<file path="config.mk">
export PLATFORM = ihp-sg13g2
export DESIGN_NAME = conv_tile_ctrl
export DESIGN_NICKNAME = d
export VERILOG_FILES = /design/src/rtl/conv_tile_ctrl.sv
export SDC_FILE = /design/constraint.sdc
export NUM_CORES = 1
export LEC_CHECK = 0
export BUFFER_PORTS_ARGS = -buffer_cell sg13g2_buf_4
export CAP_MARGIN = 20
export CORE_MARGIN = 25
export CORE_UTILIZATION = 44
export CTS_CLUSTER_SIZE = 7
export DETAILED_ROUTE_END_ITERATION = 12
export GPL_TIMING_DRIVEN = 0
export PLACE_DENSITY = 0.78
export SYNTH_ARGS = -nofsm -noshare
export SYNTH_HDL_FRONTEND = slang
export SYNTH_SLANG_ARGS = --single-unit
</file>
<file path="constraint.sdc">
create_clock -name clk -period 1.5 [get_ports clk]
set_clock_uncertainty 0.05 [all_clocks]
set_input_delay 0.075 -clock clk [delete_from_list [all_inputs] [get_ports clk]]
set_output_delay 0.075 -clock clk [all_outputs]
set_load 0.02 [all_outputs]
</file>
<file path="src/rtl/conv_tile_ctrl.sv">
// conv_tile_ctrl: address/strobe sequencer for the convolution PE array.
// Kernels load once per job; each tile then loads features, runs channels, drains and streams results.
module conv_tile_ctrl #(
  parameter int ROWS   = 64,
  parameter int KROWS  = 4,
  parameter int CO_MAX = 4,
  parameter int CI_MAX = 256,
  parameter int PE_LAT = 3,
  parameter int ACC_W  = 25,
  localparam int NOUT_MAX = (ROWS - KROWS + 1) * CO_MAX,
  localparam int WAW = $clog2(KROWS * CO_MAX),
  localparam int IAW = $clog2(ROWS),
  localparam int RSW = $clog2(NOUT_MAX)
) (
  input  logic             clk,
  input  logic             rst,
  input  logic             start_conv,
  input  logic [8:0]       cfg_ci,
  input  logic [1:0]       cfg_co,
  input  logic [7:0]       cfg_tiles,
  output logic             busy,
  output logic             err_cfg,
  output logic             read_W,
  input  logic             w_valid,
  output logic             w_we,
  output logic [WAW-1:0]   w_addr,
  output logic             read_I,
  input  logic             i_valid,
  output logic             i_we,
  output logic [IAW-1:0]   i_addr,
  output logic             pe_en,
  output logic             pe_first,
  output logic             pe_last,
  output logic [RSW-1:0]   res_sel,
  input  logic [ACC_W-1:0] res_data,
  output logic             write_o,
  input  logic             o_ready,
  output logic [ACC_W-1:0] Odata,
  output logic             end_conv
);

  localparam int CIW = (CI_MAX > 1) ? $clog2(CI_MAX) : 1;
  localparam int DW  = (PE_LAT > 1) ? $clog2(PE_LAT) : 1;

  localparam logic [2:0] S_IDLE    = 3'd0;
  localparam logic [2:0] S_LOAD_W  = 3'd1;
  localparam logic [2:0] S_LOAD_I  = 3'd2;
  localparam logic [2:0] S_COMPUTE = 3'd3;
  localparam logic [2:0] S_DRAIN   = 3'd4;
  localparam logic [2:0] S_WRITE   = 3'd5;
  localparam logic [2:0] S_DONE    = 3'd6;

  logic [2:0]     state_q, state_d;
  logic [WAW-1:0] wCnt_q, wCnt_d;
  logic [IAW-1:0] iCnt_q, iCnt_d;
  logic [CIW-1:0] ciCnt_q, ciCnt_d;
  logic [DW-1:0]  drCnt_q, drCnt_d;
  logic [RSW-1:0] oCnt_q, oCnt_d;
  logic [7:0]     tile_q, tile_d;
  logic [8:0]     cfgCi_q, cfgCi_d;
  logic [1:0]     cfgCo_q, cfgCo_d;
  logic [7:0]     cfgTiles_q, cfgTiles_d;
  logic           errCfg_q, errCfg_d;

  logic           cfgOk, ciLast;
  logic [WAW-1:0] wLast;
  logic [RSW-1:0] oLast;

  // Last-index values derive from the latched kernel count so mid-job cfg changes are harmless.
  assign cfgOk  = (cfg_ci != 9'd0) && (32'(cfg_ci) <= CI_MAX) && (cfg_tiles != 8'd0);
  assign wLast  = WAW'((32'(cfgCo_q) + 1) * KROWS - 1);
  assign oLast  = RSW'((32'(cfgCo_q) + 1) * (ROWS - KROWS + 1) - 1);
  assign ciLast = (9'(ciCnt_q) == (cfgCi_q - 9'd1));

  assign busy     = (state_q != S_IDLE);
  assign err_cfg  = errCfg_q;
  assign read_W   = (state_q == S_LOAD_W);
  assign w_we     = read_W & w_valid;
  assign w_addr   = wCnt_q;
  assign read_I   = (state_q == S_LOAD_I);
  assign i_we     = read_I & i_valid;
  assign i_addr   = iCnt_q;
  assign pe_en    = (state_q == S_COMPUTE);
  assign pe_first = pe_en && (ciCnt_q == '0);
  assign pe_last  = pe_en && ciLast;
  assign write_o  = (state_q == S_WRITE);
  assign res_sel  = oCnt_q;
  assign Odata    = res_data;
  assign end_conv = (state_q == S_DONE);

  // Each counter returns to zero on the transition that leaves its state.
  always_comb begin
    state_d    = state_q;
    wCnt_d     = wCnt_q;
    iCnt_d     = iCnt_q;
    ciCnt_d    = ciCnt_q;
    drCnt_d    = drCnt_q;
    oCnt_d     = oCnt_q;
    tile_d     = tile_q;
    cfgCi_d    = cfgCi_q;
    cfgCo_d    = cfgCo_q;
    cfgTiles_d = cfgTiles_q;
    errCfg_d   = 1'b0;
    case (state_q)
      S_IDLE: begin
        if (start_conv) begin
          if (cfgOk) begin
            state_d    = S_LOAD_W;
            cfgCi_d    = cfg_ci;
            cfgCo_d    = cfg_co;
            cfgTiles_d = cfg_tiles;
            tile_d     = '0;
          end else begin
            errCfg_d = 1'b1;
          end
        end
      end
      S_LOAD_W: begin
        if (w_we) begin
          if (wCnt_q == wLast) begin
            wCnt_d  = '0;
            state_d = S_LOAD_I;
          end else begin
            wCnt_d = wCnt_q + 1'b1;
          end
        end
      end
      S_LOAD_I: begin
        if (i_we) begin
          if (iCnt_q == IAW'(ROWS - 1)) begin
            iCnt_d  = '0;
            state_d = S_COMPUTE;
          end else begin
            iCnt_d = iCnt_q + 1'b1;
          end
        end
      end
      S_COMPUTE: begin
        if (ciLast) begin
          ciCnt_d = '0;
          state_d = S_DRAIN;
        end else begin
          ciCnt_d = ciCnt_q + 1'b1;
        end
      end
      S_DRAIN: begin
        if (drCnt_q == DW'(PE_LAT - 1)) begin
          drCnt_d = '0;
          state_d = S_WRITE;
        end else begin
          drCnt_d = drCnt_q + 1'b1;
        end
      end
      S_WRITE: begin
        if (o_ready) begin
          if (oCnt_q == oLast) begin
            oCnt_d = '0;
            if (tile_q == (cfgTiles_q - 8'd1)) begin
              tile_d  = '0;
              state_d = S_DONE;
            end else begin
              tile_d  = tile_q + 8'd1;
              state_d = S_LOAD_I;
            end
          end else begin
            oCnt_d = oCnt_q + 1'b1;
          end
        end
      end
      S_DONE:  state_d = S_IDLE;
      default: state_d = S_IDLE;
    endcase
  end

  always_ff @(posedge clk or posedge rst) begin
    if (rst) begin
      state_q    <= S_IDLE;
      wCnt_q     <= '0;
      iCnt_q     <= '0;
      ciCnt_q    <= '0;
      drCnt_q    <= '0;
      oCnt_q     <= '0;
      tile_q     <= '0;
      cfgCi_q    <= '0;
      cfgCo_q    <= '0;
      cfgTiles_q <= '0;
      errCfg_q   <= 1'b0;
    end else begin
      state_q    <= state_d;
      wCnt_q     <= wCnt_d;
      iCnt_q     <= iCnt_d;
      ciCnt_q    <= ciCnt_d;
      drCnt_q    <= drCnt_d;
      oCnt_q     <= oCnt_d;
      tile_q     <= tile_d;
      cfgCi_q    <= cfgCi_d;
      cfgCo_q    <= cfgCo_d;
      cfgTiles_q <= cfgTiles_d;
      errCfg_q   <= errCfg_d;
    end
  end

endmodule

</file>
---- Word-level counts from Yosys, hierarchy flattened ----
Cells that the tools add are included.
operators by class
  shift-type cells ........................ 0
  magnitude comparators ................... 1
  bitwise gates (word level) .............. 2
  add/subtract/negate cells ............... 11
  $mul .................................... 1
  equality and inequality tests ........... 22
  mux-type cells .......................... 26
  divide/modulo/power cells ............... 0
  reduce and logical (&&, ||, !) cells .... 16
operator list
  operator             count
  $mux 8               7
  $mux 3               11
  $add 8x1->8 const B  3
  $pmux 3 s6           1
  $eq 8x8->1           2
  $pmux 8 s2           1
  $sub 8x1->8 const B  2
  $ne 2x1->1 const B   7
  $reduce_and 10->1    1
  $eq 3x3->1 const B   3
  $eq 8x9->1           1
  $le 9x9->1 const B   1
  $reduce_bool 9->1    1
  $sub 9x1->9 const B  1
  $logic_not 8->1      1
  $mul 3x6->8 const B  1
  $reduce_bool 8->1    1
  $add 6x1->6 const B  1
  $eq 3x2->1 const B   2
  $eq 6x6->1 const B   1
  $mux 6               1
  $ne 2x2->1 const B   3
  $reduce_and 2->1     3
  $reduce_and 5->1     1
  other kinds (16)     22
word-level totals
  input port bits ......................... 50
  register bits after elaboration ......... 59
  output and inout bits ................... 54
  memories ................................ 0
  logic and storage cells ................. 90
  bits in latches ......................... 0
  ROM bits ................................ 0
  RAM bits ................................ 0

---- Depth between registers and ports, before layout ----
  word-level depth ........................ 7
  gate-level depth with buffers ........... 10
  depth with buffers taken out ............ 7

---- Least setup slack after synthesis ----
OpenSTA, ideal clock, no wires.
  path kind ............................... reg-to-reg
  start point ............................. reg oCnt_q[0] (netlist: res_sel[0])
  end point ............................... reg tile_q[4]
  period minus slack after synthesis ...... 1.579 ns
  buffers on the path ..................... 3
  path slack .............................. -0.079 ns
  data required time ...................... 1.332 ns
  data arrival time ....................... 1.410 ns
  stages on the path, launching flop included .. 11
  library setup time ...................... 0.118 ns
  path through ............................ dfrbpq_1 > buf_16 > inv_8 > or4_1 > a221oi_1 > buf_4 > a21oi_2 > or3_1 > buf_4 > nor4_1 > nand2b_1
between the ends
  longest elaborated chain between the ends .. 3
RTL lines
  item                               line  text
  start: declaration                 58    logic [RSW-1:0] oCnt_q, oCnt_d;
  start signal: assignment           194   oCnt_q <= oCnt_d;
  $eq 8x8->1                         156   if (oCnt_q == oLast) begin
  $ne 2x1->1 (no source line)        -
  $reduce_and 5->1 (no source line)  -
  end signal: assignment             195   tile_q <= tile_d;
  end: declaration                   59    logic [7:0] tile_q, tile_d;
No other way between the ends.
A chain may end at the register's enable or synchronous reset.

---- Final worst setup path ----
  start point ............................. reg cfgCi_q[2]
  end point ............................... out pe_last
between the ends
  longest elaborated chain between the ends .. 3
RTL lines
  item                      line  text
  start: declaration        60    logic [8:0] cfgCi_q, cfgCi_d;
  start signal: assignment  196   cfgCi_q <= cfgCi_d;
  $sub 9x1->9               73    assign ciLast = (9'(ciCnt_q) == (cfgCi_q - 9'd1));
  $eq 8x9->1                73
  $logic_and 1x1->1         85    assign pe_last = pe_en && ciLast;
  end: declaration          33    output logic pe_last,
No other way between the ends.

==> impl_metrics.ini <==
[sta]
finalHoldViolCount = 0
setup_viol = 17
drv_fanout = 1
worst_slew_pin_slew_ns = 0.2737
final.period_utilization_pct = 114.7
hold_ws_ns = 0.03508
max_freq_mhz = 581.1
slew_viol_final = 0
tns_ns = -1.227
worst_slack_ns = -0.2210
relSlewSlack_pct = 89.08
rsz0062_at_grt = yes
fin_crit_ns = 1.721

[clocking]
clock-sinks = 59
root_buffer = buf_4
numCtsBuffers = 17
cts.reportedPaths.clkPinSlew_ns = 0.03
clk_path_buf_depth = 2
cts_tree = done
clock_latency_ns = 0.33
h-tree-depth = 4

[layout]
seq_area_sq_um = 2912
multi_input_area_sq_um = 3215
num-nets-final = 647
area_delta_synth_final_pct = 38.25
diodes = 0
post_route_cells_drive_above_1_share_pct = 29.17
nFillCells = 731

[global_route]
grt.total_usage_pct = 6.945
grt_max_degree = 17
grt_pass1_wl_um = 24110
antenna_found_initial = 0
grt_overflow = 0
grt_pass1_vias = 3580

[placement]
place.gp.congestion = 0.5817
port_buffers = 78
hpwlAfterDp_um = 11770
place_ws_ns = -0.4004

[floorplanning]
core_area_sq_um = 14860
dieArea_sq_um = 30140
initial_core_util_pct = 45.23
num_rows = 32
die_x_um = 173.6
die_h_um = 173.6
ios = 104
n_tap_cell = 0

[run_status]
status = complete, but fails checks
violations = fanout limit, setup timing

[power_and_ir_drop]
p_per_area_nw_per_um2 = 654.2
combPwrFrac_pct = 28.7
p_int_w = 0.004498
p_clk_share_pct = 20.9
netSwitchingPower_w = 0.001581
swShare_pct = 26.01
power_frac_seq_pct = 50.4
max-vdd-ir-drop_uv = 12000
p_leak_nw = 431.5

[detailed_routing]
dr_wl_metal4_um = 407
wl_metal3_um = 6555
first_pass_iters = 4
viasPerCell = 5.855
routed_wl_um = 15460
via_count = 3513
drtIter0Drc = 207
routedLengthmetal2_um = 8497
ant_nets = 0
wire_per_inst_um = 25.77
drc_errors = 0
maxUsedRoutingLayer = Metal4

[synth]
yosysUniqueCellTypes = 38
ys_warn_count = 1
syn-num-nets = 479
syn_avg_cell_area_sq_um = 15.67
postSynthCellCount = 429
syn-cell-area_sq_um = 6722
ys_ff_latch = 59
synthFlopType = dfrbpq_1
ys_seq_area_share_pct = 43.00

[worst_hold_path]
hp-class = primary input to async pin

[critical_path]
worstSetupPathType = flop to output pin
end_kind = output pin
worst_ep_arrival_time_ns = 1.60
crit_fanout = 4
required_ns = 1.37
start_kind = flop

[flow_run]
cap_viol_max_count = 0
[cells by family (layout without fill, tap and decap cells)]
logic type	after synthesis	after routing	share of synthesized area, %
buffers and inverters	79	250	10.85
and+or+nand+nor	171	171	24.18
AOI/OAI and AO/OA	80	80	12.36
muxes	18	18	4.859
xor gates and xnor gates	22	22	4.751
DFF	59	59	43.00
[worst max-delay path, cell delays in order, from the launching register on]
cell      delay [ns]
dfrbpq_2        0.18
or4_1           0.27
xor2_1          0.10
nand3b_1        0.09
a221oi_1        0.14
nor2b_2         0.16
buf_8           0.09
buf_16          0.06
nand2_2         0.05
inv_2           0.04
buf_8           0.07
[cell usage after synthesis, types with 3 or more instances]
cell type  count  area share (%)
inv_1         21             1.7
buf_8          6             2.1
and4_1         3            0.65
nand3_1       10             1.3
or3_1          7             1.3
nand3b_1       6             1.1
nor3_1        14             1.9
buf_1         38             4.1
xor2_1        10             2.2
buf_2          6            0.81
and2_1         8             1.1
mux2_1        18             4.9
a21o_1        10             1.9
nand2b_1      13             1.8
nor2_1        22             2.4
buf_4          5             1.1
nand2_1       33             3.6
or2_1          5            0.67
or4_1          3            0.65
and3_1         8             1.5
nor2b_1       12             1.6
a22oi_1        8             1.3
xnor2_1       12             2.6
a221oi_1       9             1.9
o21ai_1       43             5.8
a21oi_1        9             1.2
nand4_1        9             1.5
dfrbpq_1      59              43
nor4_1        12             1.9
[path summary, 6_finish.rpt]
path | startpoint | to | slack, ns | cells after the start
setup / recovery | cfgCi_q[2] | pe_last | -0.22 | 10
hold / removal | rst | w_addr[1] | 0.04 | 3
setup reg to reg | cfgCi_q[2] | ciCnt_q[1] | -0.16 | 12
hold reg to reg | i_addr[5] | i_addr[5] | 0.26 | 1
max in group asynchronous | rst | cfgCi_q[3] | 0.76 | 5
min in group clk | cfg_ci[2] | err_cfg | 0.10 | 5
[flip-flops by register name (all words and copies together), names as in the netlist, 2 cells and up]
name	count
cfgCi_q	9
cfgTiles_q	8
ciCnt_q	8
res_sel	8
tile_q	8
i_addr	6
w_addr	4
state_q	3
cfgCo_q	2
drCnt_q	2
[stage by stage]
stage,cell area [sq um],power [W],utilization [%],std cells
final,9293,0.006080,62.52,600
after global routing,9293,0.006416,62.52,600
after CTS,9110,0.006038,61.29,591
after detailed placement,8020,0.004668,53.96,527
after global placement,7875,0.004576,52.98,507
after floorplan,6742,0.004158,-,429
[metal layers]
| layer | vias up | global-route usage, % |
|---|---|---|
| Metal1 | 1846 | - |
| Metal2 | 1579 | 18.39 |
| Metal3 | 88 | 10.29 |
| Metal4 | 0 | 0 |
| Metal5 | - | 0 |
[cells in the final DEF (no fill, tap or decap), drive strengths merged]
cell type / instances
nor2b: 13
or2: 7
o21ai: 43
mux2: 18
a221oi: 9
and3: 8
and4: 4
nand2: 33
buf: 199
a21oi: 10
or4: 3
nand4: 9
nand2b: 13
xor2: 10
nand3b: 6
xnor2: 12
a22oi: 8
inv: 28
nor3: 15
dlygate4sd3: 23
dfrbpq: 59
nor2: 22
nand3: 10
nor4: 12
or3: 8
and2: 8
a21o: 10
[power by group through the flow]
stage | Combinational [W] | Sequential, W | Clock (W)
2_1_floorplan | 0.00113 | 0.00303 | 0
3_3_place_gp | 0.00154 | 0.00303 | 0
3_5_place_dp | 0.00162 | 0.00305 | 0
4_1_cts | 0.00169 | 0.00305 | 0.00129
5_1_grt | 0.00193 | 0.00311 | 0.00138
6_report | 0.00174 | 0.00307 | 0.00127
[area by class of cell]
cell class,instances,area share [%]
flip-flops and latches,59,31.34
clock buffers,17,4.217
plain buffers,47,5.154
clock inverters,5,0.2929
multi-input cells,291,34.60
inverters,23,1.699
repair buffers,158,22.71
[what timing repair did]
item | in CTS | in global routing
hold buffers | 23 | 0
hold endpoints to repair | 23 | 0
pin swaps | 13 | 19
setup endpoints to repair | 41 | 46
gates resized for setup | 35 | 37
setup buffers | 28 | 20
Note: power is estimated with default switching activity, not from simulation.
